### config.mk
export PLATFORM = asap7
export DESIGN_NAME = id_ex_stage_reg_flat
export DESIGN_NICKNAME = d
export VERILOG_FILES = /design/src/rtl/id_ex_stage_reg_if.sv /design/src/rtl/id_ex_stage_reg.sv /design/src/flat_wrapper.sv
export SDC_FILE = /design/constraint.sdc
export NUM_CORES = 1
export LEC_CHECK = 0
export ABC_AREA = 1
export BUFFER_PORTS_ARGS = -buffer_cell BUFx2_ASAP7_75t_R
export CAP_MARGIN = 20
export CORE_ASPECT_RATIO = 0.75
export CORE_MARGIN = 3
export CORE_UTILIZATION = 35
export CORNER = TC
export CTS_BUF_LIST = BUFx8_ASAP7_75t_R BUFx16f_ASAP7_75t_R
export CTS_CLUSTER_SIZE = 16
export DETAILED_ROUTE_END_ITERATION = 7
export GPL_ROUTABILITY_DRIVEN = 0
export PLACE_DENSITY_LB_ADDON = 0.05
export SYNTH_ARGS = -nofsm -noshare
export SYNTH_HDL_FRONTEND = slang
export SYNTH_SLANG_ARGS = --single-unit
### constraint.sdc
# times in ps, capacitances in fF
create_clock -name clk -period 220 [get_ports clk]
set_input_delay 11 -clock clk [delete_from_list [all_inputs] [get_ports clk]]
set_output_delay 11 -clock clk [all_outputs]
set_load 2 [all_outputs]
### src/rtl/id_ex_stage_reg_if.sv
// ID/EX stage bundle: decoded fields from ID (id_*) and their registered copies to EX (ex_*).
// The master side is the decoder and the EX consumer. The slave side is the pipeline register.
interface id_ex_stage_reg_if #(
  parameter int XLEN     = 32,
  parameter int ALU_OP_W = 4
);
  logic                id_valid;
  logic [XLEN-1:0]     id_pc;
  logic [4:0]          id_rs1;
  logic [4:0]          id_rs2;
  logic [4:0]          id_rd;
  logic [XLEN-1:0]     id_rs1_data;
  logic [XLEN-1:0]     id_rs2_data;
  logic [XLEN-1:0]     id_imm;
  logic [ALU_OP_W-1:0] id_alu_op;
  logic                id_alu_src;
  logic                id_reg_write;
  logic                id_mem_read;
  logic                id_mem_write;
  logic                id_mem_to_reg;

  logic                ex_valid;
  logic [XLEN-1:0]     ex_pc;
  logic [4:0]          ex_rs1;
  logic [4:0]          ex_rs2;
  logic [4:0]          ex_rd;
  logic [XLEN-1:0]     ex_rs1_data;
  logic [XLEN-1:0]     ex_rs2_data;
  logic [XLEN-1:0]     ex_imm;
  logic [ALU_OP_W-1:0] ex_alu_op;
  logic                ex_alu_src;
  logic                ex_reg_write;
  logic                ex_mem_read;
  logic                ex_mem_write;
  logic                ex_mem_to_reg;
  logic                ex_is_load;

  modport master (
    output id_valid, id_pc, id_rs1, id_rs2, id_rd, id_rs1_data, id_rs2_data, id_imm,
           id_alu_op, id_alu_src, id_reg_write, id_mem_read, id_mem_write, id_mem_to_reg,
    input  ex_valid, ex_pc, ex_rs1, ex_rs2, ex_rd, ex_rs1_data, ex_rs2_data, ex_imm,
           ex_alu_op, ex_alu_src, ex_reg_write, ex_mem_read, ex_mem_write, ex_mem_to_reg,
           ex_is_load
  );

  modport slave (
    input  id_valid, id_pc, id_rs1, id_rs2, id_rd, id_rs1_data, id_rs2_data, id_imm,
           id_alu_op, id_alu_src, id_reg_write, id_mem_read, id_mem_write, id_mem_to_reg,
    output ex_valid, ex_pc, ex_rs1, ex_rs2, ex_rd, ex_rs1_data, ex_rs2_data, ex_imm,
           ex_alu_op, ex_alu_src, ex_reg_write, ex_mem_read, ex_mem_write, ex_mem_to_reg,
           ex_is_load
  );
endinterface

### src/rtl/id_ex_stage_reg.sv
// ID/EX pipeline register with flush/hold/bubble control and a saturating bubble counter.
// Optional ID_EX_WB_BYPASS_EN: forwards the MEM/WB write into rs1/rs2 data on load and on hold.
module id_ex_stage_reg #(
  parameter int XLEN     = 32,
  parameter int ALU_OP_W = 4,
  parameter int CNT_W    = 16
) (
  input  logic              clk,
  input  logic              rst,
  id_ex_stage_reg_if.slave  stage,
  input  logic              flush,
  input  logic              hold,
  input  logic              bubble,
  input  logic              wb_reg_write,
  input  logic [4:0]        wb_rd,
  input  logic [XLEN-1:0]   wb_data,
  output logic [CNT_W-1:0]  bubble_cnt
);

  typedef struct packed {
    logic                valid;
    logic [XLEN-1:0]     pc;
    logic [4:0]          rs1;
    logic [4:0]          rs2;
    logic [4:0]          rd;
    logic [XLEN-1:0]     rs1_data;
    logic [XLEN-1:0]     rs2_data;
    logic [XLEN-1:0]     imm;
    logic [ALU_OP_W-1:0] alu_op;
    logic                alu_src;
    logic                reg_write;
    logic                mem_read;
    logic                mem_write;
    logic                mem_to_reg;
  } stage_t;

  typedef enum logic [1:0] {
    ACT_LOAD,
    ACT_HOLD,
    ACT_FLUSH,
    ACT_BUBBLE
  } act_e;

  localparam stage_t NOP = '0;

  stage_t            stage_q, stage_d;
  stage_t            id_fields;
  logic [CNT_W-1:0]  bubble_cnt_q, bubble_cnt_d;
  act_e              act;

`ifdef ID_EX_WB_BYPASS_EN
  function automatic logic wb_hit(input logic       we,
                                  input logic [4:0] wrd,
                                  input logic [4:0] idx);
    return we && (wrd != 5'd0) && (wrd == idx);
  endfunction
`else
  // The register file already writes before it is read, so WB forwarding is not needed here.
  logic unused_wb;
  assign unused_wb = ^{wb_reg_write, wb_rd, wb_data};
`endif

  always_comb begin
    id_fields.valid      = stage.id_valid;
    id_fields.pc         = stage.id_pc;
    id_fields.rs1        = stage.id_rs1;
    id_fields.rs2        = stage.id_rs2;
    id_fields.rd         = stage.id_rd;
    id_fields.rs1_data   = stage.id_rs1_data;
    id_fields.rs2_data   = stage.id_rs2_data;
    id_fields.imm        = stage.id_imm;
    id_fields.alu_op     = stage.id_alu_op;
    id_fields.alu_src    = stage.id_alu_src;
    id_fields.reg_write  = stage.id_reg_write;
    id_fields.mem_read   = stage.id_mem_read;
    id_fields.mem_write  = stage.id_mem_write;
    id_fields.mem_to_reg = stage.id_mem_to_reg;
  end

  // Fixed priority: flush > hold > bubble > load.
  always_comb begin
    if (flush)       act = ACT_FLUSH;
    else if (hold)   act = ACT_HOLD;
    else if (bubble) act = ACT_BUBBLE;
    else             act = ACT_LOAD;
  end

  always_comb begin
    // NOTE: every output of this block is given a default first, so no path can infer a latch.
    stage_d      = stage_q;
    bubble_cnt_d = bubble_cnt_q;
    unique case (act)
      ACT_FLUSH: stage_d = NOP;
      ACT_BUBBLE: begin
        stage_d = NOP;
        if (bubble_cnt_q != {CNT_W{1'b1}}) bubble_cnt_d = bubble_cnt_q + 1'b1;
      end
      ACT_HOLD: begin
`ifdef ID_EX_WB_BYPASS_EN
        // A long freeze can outlive the WB write, so refresh the held operands.
        if (wb_hit(wb_reg_write, wb_rd, stage_q.rs1)) stage_d.rs1_data = wb_data;
        if (wb_hit(wb_reg_write, wb_rd, stage_q.rs2)) stage_d.rs2_data = wb_data;
`endif
      end
      default: begin
        stage_d = id_fields;
        // An empty slot keeps its fields but is stripped of every state-changing control bit.
        if (!stage.id_valid) begin
          stage_d.reg_write  = 1'b0;
          stage_d.mem_read   = 1'b0;
          stage_d.mem_write  = 1'b0;
          stage_d.mem_to_reg = 1'b0;
        end
`ifdef ID_EX_WB_BYPASS_EN
        if (wb_hit(wb_reg_write, wb_rd, stage.id_rs1)) stage_d.rs1_data = wb_data;
        if (wb_hit(wb_reg_write, wb_rd, stage.id_rs2)) stage_d.rs2_data = wb_data;
`endif
      end
    endcase
  end

  always_ff @(posedge clk) begin
    // NOTE: sequential state uses non-blocking assignments, so every flop samples pre-edge values.
    if (rst) begin
      stage_q      <= NOP;
      bubble_cnt_q <= '0;
    end else begin
      stage_q      <= stage_d;
      bubble_cnt_q <= bubble_cnt_d;
    end
  end

  assign stage.ex_valid      = stage_q.valid;
  assign stage.ex_pc         = stage_q.pc;
  assign stage.ex_rs1        = stage_q.rs1;
  assign stage.ex_rs2        = stage_q.rs2;
  assign stage.ex_rd         = stage_q.rd;
  assign stage.ex_rs1_data   = stage_q.rs1_data;
  assign stage.ex_rs2_data   = stage_q.rs2_data;
  assign stage.ex_imm        = stage_q.imm;
  assign stage.ex_alu_op     = stage_q.alu_op;
  assign stage.ex_alu_src    = stage_q.alu_src;
  assign stage.ex_reg_write  = stage_q.reg_write;
  assign stage.ex_mem_read   = stage_q.mem_read;
  assign stage.ex_mem_write  = stage_q.mem_write;
  assign stage.ex_mem_to_reg = stage_q.mem_to_reg;
  assign stage.ex_is_load    = stage_q.valid & stage_q.mem_read;
  assign bubble_cnt          = bubble_cnt_q;

endmodule

### src/flat_wrapper.sv
// flat-port wrapper written by rule: the top's interface ports become plain ports
module id_ex_stage_reg_flat 
#(
  parameter int XLEN     = 32,
  parameter int ALU_OP_W = 4,
  parameter int CNT_W    = 16
)
  (clk, rst, flush, hold, bubble, wb_reg_write, wb_rd, wb_data, bubble_cnt, stage_id_valid, stage_id_pc, stage_id_rs1, stage_id_rs2, stage_id_rd, stage_id_rs1_data, stage_id_rs2_data, stage_id_imm, stage_id_alu_op, stage_id_alu_src, stage_id_reg_write, stage_id_mem_read, stage_id_mem_write, stage_id_mem_to_reg, stage_ex_valid, stage_ex_pc, stage_ex_rs1, stage_ex_rs2, stage_ex_rd, stage_ex_rs1_data, stage_ex_rs2_data, stage_ex_imm, stage_ex_alu_op, stage_ex_alu_src, stage_ex_reg_write, stage_ex_mem_read, stage_ex_mem_write, stage_ex_mem_to_reg, stage_ex_is_load);
  id_ex_stage_reg_if #(.XLEN(XLEN), .ALU_OP_W(ALU_OP_W)) stage_i ();
  input  logic clk;
  input  logic rst;
  input  logic flush;
  input  logic hold;
  input  logic bubble;
  input  logic wb_reg_write;
  input  logic [4:0] wb_rd;
  input  logic [XLEN-1:0] wb_data;
  output logic [CNT_W-1:0] bubble_cnt;
  input wire logic [$bits(stage_i.id_valid)-1:0] stage_id_valid;
  input wire logic [$bits(stage_i.id_pc)-1:0] stage_id_pc;
  input wire logic [$bits(stage_i.id_rs1)-1:0] stage_id_rs1;
  input wire logic [$bits(stage_i.id_rs2)-1:0] stage_id_rs2;
  input wire logic [$bits(stage_i.id_rd)-1:0] stage_id_rd;
  input wire logic [$bits(stage_i.id_rs1_data)-1:0] stage_id_rs1_data;
  input wire logic [$bits(stage_i.id_rs2_data)-1:0] stage_id_rs2_data;
  input wire logic [$bits(stage_i.id_imm)-1:0] stage_id_imm;
  input wire logic [$bits(stage_i.id_alu_op)-1:0] stage_id_alu_op;
  input wire logic [$bits(stage_i.id_alu_src)-1:0] stage_id_alu_src;
  input wire logic [$bits(stage_i.id_reg_write)-1:0] stage_id_reg_write;
  input wire logic [$bits(stage_i.id_mem_read)-1:0] stage_id_mem_read;
  input wire logic [$bits(stage_i.id_mem_write)-1:0] stage_id_mem_write;
  input wire logic [$bits(stage_i.id_mem_to_reg)-1:0] stage_id_mem_to_reg;
  output wire logic [$bits(stage_i.ex_valid)-1:0] stage_ex_valid;
  output wire logic [$bits(stage_i.ex_pc)-1:0] stage_ex_pc;
  output wire logic [$bits(stage_i.ex_rs1)-1:0] stage_ex_rs1;
  output wire logic [$bits(stage_i.ex_rs2)-1:0] stage_ex_rs2;
  output wire logic [$bits(stage_i.ex_rd)-1:0] stage_ex_rd;
  output wire logic [$bits(stage_i.ex_rs1_data)-1:0] stage_ex_rs1_data;
  output wire logic [$bits(stage_i.ex_rs2_data)-1:0] stage_ex_rs2_data;
  output wire logic [$bits(stage_i.ex_imm)-1:0] stage_ex_imm;
  output wire logic [$bits(stage_i.ex_alu_op)-1:0] stage_ex_alu_op;
  output wire logic [$bits(stage_i.ex_alu_src)-1:0] stage_ex_alu_src;
  output wire logic [$bits(stage_i.ex_reg_write)-1:0] stage_ex_reg_write;
  output wire logic [$bits(stage_i.ex_mem_read)-1:0] stage_ex_mem_read;
  output wire logic [$bits(stage_i.ex_mem_write)-1:0] stage_ex_mem_write;
  output wire logic [$bits(stage_i.ex_mem_to_reg)-1:0] stage_ex_mem_to_reg;
  output wire logic [$bits(stage_i.ex_is_load)-1:0] stage_ex_is_load;
  assign stage_i.id_valid = stage_id_valid;
  assign stage_i.id_pc = stage_id_pc;
  assign stage_i.id_rs1 = stage_id_rs1;
  assign stage_i.id_rs2 = stage_id_rs2;
  assign stage_i.id_rd = stage_id_rd;
  assign stage_i.id_rs1_data = stage_id_rs1_data;
  assign stage_i.id_rs2_data = stage_id_rs2_data;
  assign stage_i.id_imm = stage_id_imm;
  assign stage_i.id_alu_op = stage_id_alu_op;
  assign stage_i.id_alu_src = stage_id_alu_src;
  assign stage_i.id_reg_write = stage_id_reg_write;
  assign stage_i.id_mem_read = stage_id_mem_read;
  assign stage_i.id_mem_write = stage_id_mem_write;
  assign stage_i.id_mem_to_reg = stage_id_mem_to_reg;
  assign stage_ex_valid = stage_i.ex_valid;
  assign stage_ex_pc = stage_i.ex_pc;
  assign stage_ex_rs1 = stage_i.ex_rs1;
  assign stage_ex_rs2 = stage_i.ex_rs2;
  assign stage_ex_rd = stage_i.ex_rd;
  assign stage_ex_rs1_data = stage_i.ex_rs1_data;
  assign stage_ex_rs2_data = stage_i.ex_rs2_data;
  assign stage_ex_imm = stage_i.ex_imm;
  assign stage_ex_alu_op = stage_i.ex_alu_op;
  assign stage_ex_alu_src = stage_i.ex_alu_src;
  assign stage_ex_reg_write = stage_i.ex_reg_write;
  assign stage_ex_mem_read = stage_i.ex_mem_read;
  assign stage_ex_mem_write = stage_i.ex_mem_write;
  assign stage_ex_mem_to_reg = stage_i.ex_mem_to_reg;
  assign stage_ex_is_load = stage_i.ex_is_load;
  id_ex_stage_reg #(.XLEN(XLEN), .ALU_OP_W(ALU_OP_W), .CNT_W(CNT_W)) u_core (.clk(clk), .rst(rst), .stage(stage_i), .flush(flush), .hold(hold), .bubble(bubble), .wb_reg_write(wb_reg_write), .wb_rd(wb_rd), .wb_data(wb_data), .bubble_cnt(bubble_cnt));
endmodule
# Yosys cells after proc, flatten, opt, wreduce, memory -nomap -nowiden
# Cells that the tools add are included.
[totals] regBits=169 in_bits=196 out_inout_bits=170 wordCells=28
[op_classes] add_sub_neg=1 n_eq_ne=4 muxes=5 n_bitwise=1 reduce_logical=2
[op_table] op="153-bit one-hot mux with 2 select lines" count=1
[op_table] op="16-bit by 1-bit adder with 16-bit output, second input constant" count=1
[op_table] op="16-bit != test, second input constant" count=1
[op_table] op="2-bit two-way mux" count=3
[op_table] op="2-bit == test, second input constant" count=2
[op_table] op="4-bit two-way mux" count=1
[op_table] op="2-bit by 1-bit == test with 1-bit output, second input constant" count=1
[op_table] op="2-bit AND reduction" count=1
[op_table] op="2-bit OR reduction" count=1
[op_table] op="1-bit bitwise AND" count=1

# Logic depth before layout (Yosys ltp)
# Gate-level depths: netlist (run 1).
[depth] depth_word=6 mapped_depth=8

# Least setup slack after synthesis (run 1)
# Ideal clock, no wire load.
[synth_path] path_type="reg2reg" start="register u_core.bubble_cnt_q[0] (netlist: u_core.bubble_cnt[0])" end="register u_core.bubble_cnt_q[11] (netlist: u_core.bubble_cnt[11])" setup_ps=21.6 t_arrival_ps=217.4 setup_slack_ps=-19.0 stages_incl_launch_ff=8 n_path_buf=1 period_less_slack_ps=239.0 cell_sequence="DFFHQNx1 NOR2x2 NAND2x2 NOR2x2 AOI21x1 BUFx6f OAI21x1 AOI21x1"
[synth_via] elab_chain_cells=2 elab_cells_between_ends=3 classes_between="add/sub: 1; eq/ne: 1; reduce/logical: 1"
[synth_lines] item="start, declared" line_no="id_ex_stage_reg.sv:48" text="logic [CNT_W-1:0] bubble_cnt_q, bubble_cnt_d;"
[synth_lines] item="start signal, assigned" line_no="id_ex_stage_reg.sv:129" text="bubble_cnt_q <= bubble_cnt_d;"
[synth_lines] item="parallel branches: the longest is 2 deep, another holds 16-bit by 1-bit adder with 16-bit output"
# Parallel ways; which one is timed is not known.
# A chain may end at the register's enable or synchronous reset.

# Final worst setup path (run 1)
[layout_path] start="register u_core.bubble_cnt_q[12] (netlist: u_core.bubble_cnt[12])" end="register u_core.bubble_cnt_q[13] (netlist: u_core.bubble_cnt[13])"
# The elaborated chain is that of the path after synthesis.

==> metrics.md, run 1 <==
| Metric | Value |
|---|---|
| Share of the synthesized area in the top cell type | 46.9% |
| Status | complete, but fails checks |
| # diodes | 0 |
| Mapped Nets | ~1k |
| Post-synthesis compound-gate area fraction | between 20 and 25% |
| Top cell type by total area after synthesis | DFFHQNx1 |
| ANT nets after route | 0 |
| Footprint of the multi-input gates | 42.7 um^2 |
| Largest family of logic cells by synthesized area | compound AO/OA/AOI/OAI gates |
| Critical path class | register to register |
| Top Ports | around 370 |
| Hold crit path type | input pin to register |
| Worst hold start | stage_id_alu_op[0] |
| WHS Endpoint | u_core.stage.ex_alu_op[0] |
| # port buffers | 327 |
| Yosys reg bits | 169 |
| R2R Setup Slk | -5 ps |
| Nets | 1,772 |
| Clock root cell | BUFx8 |
| Clock Sinks | 169 |
| Die Span Y | 21.0 um |
| GR Overflow Total | 0 |
| CP Launch Type | register |
| Worst-path clk slew | 16 ps |
| Die width | around 26 um |
| Final Non-Filler Cells | 1,696 |
| Hold slack | 3.77 ps |
| Async set or reset register ratio after synthesis | 0% |
| Critical R2R Launch | u_core.bubble_cnt[12] |
| Worst slew pin tran | 228 ps |
| Pre-CTS WS | -8.44 ps |
| Latest clock arrival within the worst-skew pair | approximately 80 ps |
| Share of cells above drive strength 1 | 64.0% |
| Final Util | 58.8% |
| DR WL/cell | roughly 2.3 um |
| Worst endpoint data arrival time | 286 ps |
| Fin Setup TNS | -24.2 ps |
| Inserted Clock Buffers | 17 |
| Register Area | 49.3 um^2 |
| Initial drt markers | about 260 |
| Worst setup margin | -4.59 ps |
| Via count | 10.5k |
| Max Cap Viol | 0 |
| YS warnings | 1 |
| Min-Delay Path Depth | 5 |
| Core region area | 291 um^2 |
| Failing checks | negative setup slack |
| Routed WL | 3850 um |
| Area Overhead vs Synth | 62.7% |
| Final clock skew | 7.25 ps |
| Synth top cells by count | 173 x INVx1, 169 x DFFHQNx1, 158 x AND2x2, 152 x AO32x1, 64 x BUFx2 |
| Gate Count Post-Synth | 829 |
| Adder-cell area share of the yosys netlist | 0% |
| Mapped Area | roughly 100 um^2 |
| Element type at the critical path end | register |
| Most frequent cell after synthesis | INVx1 |
| CP Data Required Time | 282 ps |
| Drt pass-1 iters | 4 |
| Endpoints failing setup | 8 |
| Peak Freq | 4450 MHz |
| Synth top area cells | DFFHQNx1 47%, AO32x1 17%, AND2x2 13%, INVx1 7.2%, BUFx2 4.4% |
| Placed cell count | ~1.2k |
| Register area share after synthesis | 46.9% |
| Largest net degree at the start of global routing | 150 |
| Simple logic cell fraction of the synthesized area | 19.8% |
| Post-synthesis xor/xnor area fraction | 0.458% |
| Hold Vio Cnt, Final | 0 |
| Min Tclk post-route | 225 ps |
| Terminus of the critical flop-to-flop path | u_core.bubble_cnt[13] |
| Total track usage | 7.89% |
| Rel. slew slack | 28.6% |
| Clock tree buffer depth | 2 |
| Worst reg-to-reg path cell count | 7 |
| H-tree depth | 4 |
| Mean post-synth cell area | 0.127 um^2 |
| First-pass GRT wire length | ~5300 um |
| VDD IR max | 7.30 mV |
| Routed vias/inst | 6.19 |
| Period utilization | 102% |
| Post-DP HPWL | 2670 um |
| Initial core utilization | about 36% |
| DRC | 0 |
| Final slew viol count | 0 |
| Vias in the first global route | 9,119 |
| RSZ-0062 raised after global routing | yes |
| FP Rows | 54 |
| Die area | around 550 um^2 |
| CTS tree | built |
| Filler instances | 1,594 |
| Pwr dens | around 13,000 mW/mm^2 |
| Critical path peak fanout | 4 |
| Main flop type after synthesis | DFFHQNx1 |
| Static Leakage | 179 nW |
| Synth unique cells | 24 |
## kinds of logic (layout without fill, tap and decap cells)
| kind of cell | after synthesis | in the layout |
|---|---|---|
| flip-flops | 169 | 169 |
| XOR/XNOR | 3 | 3 |
| buffers and inverters | 248 | 1007 |
| AND/OR/NAND/NOR | 226 | 226 |
| AO/OA/AOI/OAI | 183 | 183 |
## per-layer routing
metal  global-route usage, %  wire length, um
M7                         0                0
M2                      14.7             1240
M6                         0                0
M5                      5.56              413
M3                      13.4             1590
M4                      5.82              605
## layout make-up
class                   count  share of cell area (%)
well taps                 108                    1.84
flip-flops and latches    169                    28.8
repair buffers            797                    35.2
inverters                 179                    4.74
clock buffers              21                    3.77
clock inverters            10                   0.657
multi-input cells         412                    25.0
## repair_timing
action / CTS / global route
gates resized for setup: 9 / 12
endpoints found under the setup margin: 16 / 25
setup buffers: 2 / 12
pin swaps: 4 / 4
hold endpoints to repair: 167 / 82
hold buffers: 258 / 147
## power by group
group	internal, W	switching, W	total (W)
logic	0.000177	0.000128	0.000305
registers	0.000938	0.00000487	0.000943
clock network	0.000643	0.000415	0.00106
total	0.00176	0.000547	0.00231
## layout by cell type (no fill, tap or decap), types with 9 or more instances in the layout
| cell | count |
|---|---|
| BUFx3 | 66 |
| BUFx2 | 722 |
| NAND2x1 | 21 |
| AND2x2 | 158 |
| OAI21x1 | 9 |
| INVx1 | 166 |
| BUFx16f | 19 |
| NOR2x1 | 25 |
| AO32x1 | 152 |
| AOI21x1 | 17 |
| INVx2 | 10 |
| DFFHQNx1 | 169 |
## through the flow
step	total power [W]	area, um^2
4_1_cts	0.00228	159
3_5_place_dp	0.00116	132
2_1_floorplan	0.00108	105
5_1_grt	0.00236	171
6_report	0.00231	171
3_3_place_gp	0.00116	132
## worst max-delay path by stage
| stage | from | slack [ps] | depth (start not counted) | endpoint |
|---|---|---|---|---|
| floorplan | u_core.bubble_cnt[0] | -16 | 7 | u_core.bubble_cnt[11] |
| CTS | u_core.bubble_cnt[1] | -4 | 7 | u_core.bubble_cnt[13] |
| finish | u_core.bubble_cnt[12] | -5 | 7 | u_core.bubble_cnt[13] |
| global route | u_core.bubble_cnt[1] | -14 | 7 | u_core.bubble_cnt[11] |
| detailed placement | u_core.bubble_cnt[1] | -8 | 7 | u_core.bubble_cnt[4] |
| global placement | u_core.bubble_cnt[1] | -5 | 7 | u_core.bubble_cnt[4] |
## critical path: stages, from the launching register on
cell,delay [ps]
DFFHQNx1,62
NOR2x2,18
NAND2x1,23
NOR2x2,18
AOI21x1,28
BUFx3,31
OAI21x1,13
AOI21x1,12
Note: power is estimated with default switching activity, not from simulation.
==> run 2: changes to the inputs <==
Settings changed: CTS_BUF_LIST BUFx8_ASAP7_75t_R BUFx16f_ASAP7_75t_R to default.
==> metrics.md, run 2 (synthesis results as in run 1) <==
| Metric | Value |
|---|---|
| H-tree depth | 4 (unchanged) |
| R2R Setup Slk | -5 ps (about the same) |
| Critical Path Sink | u_core.bubble_cnt[4] |
| Critical path peak fanout | 4 (unchanged) |
| Post-DP HPWL | 2670 um (unchanged) |
| Worst endpoint data arrival time | 300 ps (+14 ps) |
| Drt pass-1 iters | 4 (unchanged) |
| Routed WL | 3920 um (+1.8%) |
| Initial drt markers | 227 (-11%) |
| Peak Freq | 4440 MHz (-0.26%) |
| Hold Vio Cnt, Final | 0 (unchanged) |
| Commonest non-fill, non-tap cell in the layout | BUFx2 |
| Final clock skew | 5.83 ps (-1.41 ps) |
| Most frequent cells in the layout | 789 x BUFx2, 169 x DFFHQNx1, 160 x INVx1 |
| DRC | 0 (unchanged) |
| Worst hold start | stage_id_rs1_data[1] |
| CTS tree | built |
| Filler instances | 1,593 (-0.063%) |
| Core region area | 291 um^2 (unchanged) |
| Hold slack | 10.4 ps (+6.65 ps) |
| Failing checks | negative setup slack |
| Clock tree buffer depth | 2 (unchanged) |
| VDD IR max | 5.03 mV (-31%) |
| Internal cell power | 0.00164 W (-6.7%) |
| Latest clock arrival within the worst-skew pair | 86 ps (+6 ps) |
| Worst-path clk slew | 19 ps (+3 ps) |
| Logic gate share of total power | 14.8% (+1.6 points) |
| Crit path from | u_core.bubble_cnt[11] |
| Rel. slew slack | 31.4% (+2.8 points) |
| Max Cap Viol | 0 (unchanged) |
| CP Data Required Time | 295 ps (+13 ps) |
| Terminus of the critical flop-to-flop path | u_core.bubble_cnt[4] |
| RSZ-0062 raised after global routing | yes |
| FP Rows | 54 (unchanged) |
| DR WL/cell | 2.20 um (-3.0%) |
| Min Tclk post-route | 225 ps (+0.588 ps) |
| M3 routed WL | 1650 um (+3.5%) |
| # port buffers | 327 (unchanged) |
| Final instance area | 177 um^2 (+3.5%) |
| ANT nets after route | 0 (unchanged) |
| Element type at the critical path end | register |
| Register Area | 49.3 um^2 (unchanged) |
| Static Leakage | 191 nW (+6.5%) |
| Footprint of the multi-input gates | 43.0 um^2 (+0.68%) |
| Die area | 546 um^2 (unchanged) |
| Clock Sinks | 169 (unchanged) |
| Status | complete, but fails checks |
| NetSw | 0.000511 W (-6.7%) |
| WL M4 | 616 um (+1.8%) |
| Fin Setup TNS | -21.1 ps (+3.07 ps) |
| Critical R2R Launch | u_core.bubble_cnt[11] |
| Hold crit path type | input pin to register |
| Critical path class | register to register |
| Worst reg-to-reg path cell count | 8 (+1) |
| First-pass GRT wire length | 5280 um (+0.36%) |
| Die Span Y | 21.0 um (unchanged) |
| Total Power | 0.00215 W (-6.7%) |
| Worst slew pin tran | 220 ps (-8.88 ps) |
| Final slew viol count | 0 (unchanged) |
| Largest net degree at the start of global routing | 150 (unchanged) |
| Post-DP Area | 132 um^2 (unchanged) |
| M2 WL | 1260 um (+1.5%) |
| Total track usage | 7.92% (+0.026 points) |
| CP Launch Type | register |
| GR Overflow Total | 0 (unchanged) |
| Sequential share of power | 43.6% (+2.7 points) |
| Pwr dens | 12,200 mW/mm^2 (-9.9%) |
| Endpoints failing setup | 9 (+1) |
| Inserted Clock Buffers | 17 (unchanged) |
| Top Ports | 366 (unchanged) |
| Period utilization | 102% (+0.27 points) |
| Die width | 26.0 um (unchanged) |
| Final Util | 60.9% (+2.1 points) |
| Vias in the first global route | 9,199 (+0.88%) |
| Switching Share | 23.7% (about the same) |
| Clk pwr share | 41.6% (-4.3 points) |
| Initial core utilization | 36.1% (unchanged) |
| Clock root cell | BUFx4 |
| Share of cells above drive strength 1 | 66.4% (+2.4 points) |
| Area Overhead vs Synth | 68.4% |
| Via count | 10.9k (+3.9%) |
| Nets | 1,856 (+4.7%) |
| # diodes | 0 (unchanged) |
| Routed vias/inst | 6.13 (-0.98%) |
| Worst setup margin | -5.18 ps (-0.588 ps) |
run 2: final cells by class:
cell class / instances / share of cell area, %
inverter: 179 / 4.68
timing repair buffer: 881 / 37.9
clock buffer: 23 / 2.94
multi-input combinational: 412 / 24.3
tap: 108 / 1.78
sequential: 169 / 27.9
clock inverter: 8 / 0.569
run 2: how the worst min path moves through the flow:
stage | to | slack [ps] | cells after the start
final | u_core.stage.ex_rs1_data[1] | 10 | 6
after global routing | u_core.stage.ex_pc[28] | 4 | 6
after CTS | u_core.stage.ex_rs2_data[7] | -43 | 3
after detailed placement | u_core.stage.ex_pc[26] | 51 | 3
after global placement | u_core.stage.ex_rs1_data[31] | 51 | 3
after floorplan | u_core.stage.ex_alu_op[0] | 34 | 2
run 2: power by group through the flow:
stage	clock (W)	combinational, W	sequential, W
after CTS	0.000908	0.000261	0.000937
final	0.000895	0.000319	0.000937
after global routing	0.000937	0.000335	0.000935
after detailed placement	0	0.000193	0.000969
after global placement	0	0.000193	0.000969
after floorplan	0	0.000113	0.000969
run 2: worst max-delay path, cell delays in order (launching register included):
cell and delay (ps):
DFFHQNx1 56, BUFx3 21, NOR2x1 14, NAND2x2 18, NOR2x2 18, AOI21x1 27, BUFx3 33, AOI21x1 15
NOR2x2 12
run 2: what timing repair did:
action / in CTS / in global routing
hold endpoints to repair: 168 / 88
setup buffers: 10 / 15
hold buffers: 260 / 218
endpoints found under the setup margin: 22 / 31
resized for setup: 25 / 30
pin swaps: 8 / 7
run 2: layer usage:
metal | up-vias | track usage, % | share of wire (%)
M4 | 232 | 5.69 | 16
M1 | 4408 | - | -
M6 | 0 | 0 | 0
M5 | 2 | 5.66 | 10
M3 | 727 | 13.2 | 42
M2 | 5544 | 15.0 | 32
M7 | - | 0 | 0
run 2: stage by stage:
stage | cells | setup WS, ps
floorplan | 829 | -16.3
global placement | 1246 | -5.02
detailed placement | 1246 | -8.44
CTS | 1547 | -6.05
global route | 1780 | -14.8
finish | 1780 | -5.18
==> run 3: changes to the inputs <==
Settings changed: ABC_AREA 1 to default, CORE_ASPECT_RATIO 0.75 to 2.
==> metrics.md, run 3 <==
| Metric | Value |
|---|---|
| Critical path peak fanout | 5 (+1) |
| Final Non-Filler Cells | 1,719 (-3.4%) |
| Placed cell count | 1,267 (+1.7%) |
| Total track usage | 8.01% (+0.091 points) |
| Mean post-synth cell area | 0.129 um^2 (+1.9%) |
| Fin Setup TNS | -167 ps (-146 ps) |
| Mapped Nets | 979 (-4.5%) |
| Yosys reg bits | 169 (unchanged) |
| Static Leakage | 176 nW (-7.9%) |
| Initial drt markers | 238 (+4.8%) |
| # diodes | 0 (unchanged) |
| YS warnings | 1 (unchanged) |
| CP Data Required Time | 292 ps (-4 ps) |
| Global-route track usage on M2 | 15.1% (+0.14 points) |
| RSZ-0062 raised after global routing | yes |
| Synth top cells by count | 172 x INVx1, 169 x DFFHQNx1, 157 x AND2x2, 153 x AO32x1, 68 x BUFx2 |
| First-pass GRT wire length | 5300 um (+0.32%) |
| Main flop type after synthesis | DFFHQNx1 |
| Clock Sinks | 169 (unchanged) |
| Register area share after synthesis | 48.8% (+1.8 points) |
| Final Util | 59.3% (-1.5 points) |
| Hold Vio Cnt, Final | 0 (unchanged) |
| Routed vias/inst | 6.02 (-1.8%) |
| Hold slack | 2.34 ps (-8.08 ps) |
| Async set or reset register ratio after synthesis | 0% (unchanged) |
| Rel. slew slack | 57.1% (+26 points) |
| Share of cells above drive strength 1 | 66.0% (-0.47 points) |
| Failing checks | negative setup slack |
| Worst-path clk slew | 13 ps (-6 ps) |
| H-tree depth | 4 (unchanged) |
| Core region area | 285 um^2 (-2.0%) |
| Most frequent cell after synthesis | INVx1 |
| CP Launch Type | register |
| CTS tree | built |
| Clock tree buffer depth | 2 (unchanged) |
| GR Overflow Total | 0 (unchanged) |
| Critical path class | register to register |
| Worst setup margin | -20.6 ps (-15.5 ps) |
| Max Cap Viol | 0 (unchanged) |
| Post-DP Area | 130 um^2 (-1.4%) |
| Final instance area | 169 um^2 (-4.4%) |
| Mapped Area | 101 um^2 (-3.8%) |
| Synth unique cells | 24 (unchanged) |
| Inserted Clock Buffers | 17 (unchanged) |
| # port buffers | 327 (unchanged) |
| DRC | 0 (unchanged) |
| Final slew viol count | 0 (unchanged) |
| Worst endpoint data arrival time | 312 ps (+12 ps) |
| Period utilization | 109% (+7.0 points) |
| Hold crit path type | input pin to register |
| Share of the synthesized area in the top cell type | 48.8% (+1.8 points) |
| Element type at the critical path end | register |
| Status | complete, but fails checks |
| FP Rows | 88 (+63%) |
| Top Ports | 366 (unchanged) |
| Initial core utilization | 35.5% (-0.67 points) |
| Commonest non-fill, non-tap cell in the layout | BUFx2 |
| Global route hottest layer | M2 |
| Die width | 18.0 um (-31%) |
| Most frequent cells in the layout | 744 x BUFx2, 169 x INVx1, 169 x DFFHQNx1 |
| Clock root cell | BUFx8 |
| Latest clock arrival within the worst-skew pair | 81 ps (-5 ps) |
| Min Tclk post-route | 241 ps (+15.5 ps) |
| Post-DP HPWL | 2730 um (+2.4%) |
| Top cell type by total area after synthesis | DFFHQNx1 |
| Peak Freq | 4160 MHz (-6.4%) |
| ANT nets after route | 0 (unchanged) |
| M4 GRT Util | 7.50% (+1.8 points) |
| Die area | 541 um^2 (-0.93%) |
| Vias in the first global route | 9,080 (-1.3%) |
| Endpoints failing setup | 16 (+7) |
| Nets | 1,728 (-6.9%) |
| Drt pass-1 iters | 4 (unchanged) |
| GR Layer Usage M3 | 13.5% (+0.28 points) |
| Gate Count Post-Synth | 783 (-5.5%) |
| DR WL/cell | 2.24 um (+1.6%) |
| Pwr dens | 13,500 mW/mm^2 (+11%) |
| Final clock skew | 7.89 ps (+2.06 ps) |
| Via count | 10.4k (-5.1%) |
| Routed WL | 3840 um (-1.8%) |
| VDD IR max | 6.14 mV (+22%) |
| Largest net degree at the start of global routing | 74 (-51%) |
| Area Overhead vs Synth | 67.3% |
| Die Span Y | 30.0 um (+43%) |
| Synth top area cells | DFFHQNx1 49%, AO32x1 18%, AND2x2 14%, INVx1 7.4%, BUFx2 4.9% |
| Worst slew pin tran | 137 ps (-82.3 ps) |
==> run 3: area by class of cell <==
cell class,count,area [um^2]
flip-flops and latches,169,49.3
multi-input cells,373,39.7
clock buffers,26,6.91
repair buffers,799,60.1
inverters,172,7.60
well taps,176,5.13
fillers,1577,116
clock inverters,4,0.321
==> run 3: what timing repair did <==
action                     CTS  global route
setup buffers                5             2
pin swaps                   12             7
hold buffers               262           153
setup endpoints to repair   18            18
gates resized for setup      4             7
gates cloned                 0             0
hold endpoints to repair   160            67
==> run 3: final timing paths <==
path                                       startpoint                    end  slack [ps]  depth (start not counted)
worst max-delay path            u_core.bubble_cnt[13]   u_core.bubble_cnt[1]         -21                          6
worst min-delay path                           bubble   u_core.bubble_cnt[1]           2                          4
worst max register to register  u_core.bubble_cnt[13]   u_core.bubble_cnt[1]         -21                          6
worst min register to register  u_core.bubble_cnt[15]  u_core.bubble_cnt[15]          70                          2
==> run 3: metrics by stage <==
| step | setup WS [ps] | power [W] |
|---|---|---|
| final | -20.6 | 0.00229 |
| after global routing | -25.4 | 0.00235 |
| after CTS | -20.4 | 0.00226 |
| after detailed placement | -19.0 | 0.00116 |
| after global placement | -19.4 | 0.00116 |
| after floorplan | -46.3 | 0.00108 |
==> run 3: worst max-delay path, stage by stage, from the launching register on <==
cell and delay, ps:
DFFHQNx1 53, OR4x1 48, OR4x1 49, BUFx6f 26
BUFx6f 19, AO31x2 19, AND3x2 16
==> run 3: where the power goes <==
| group | switching [W] | internal, W |
|---|---|---|
| Combinational | 0.000126 | 0.000177 |
| Sequential | 0.00000467 | 0.000939 |
| Clock | 0.000379 | 0.000664 |
==> run 3: logic make-up (layout without fill, tap and decap cells) <==
family | Yosys count | count (layout) | synth area share, %
AO/OA/AOI/OAI | 177 | 177 | 20.9
buffers and inverters | 241 | 1001 | 12.5
AND/OR/NAND/NOR | 196 | 196 | 17.9
flip-flops | 169 | 169 | 48.8
==> run 3: layer usage <==
layer / part of all wire, % / routed length (um)
M4: 18 / 703
M5: 6.4 / 245
M7: 0 / 0
M2: 34 / 1290
M3: 42 / 1600
M6: 0 / 0
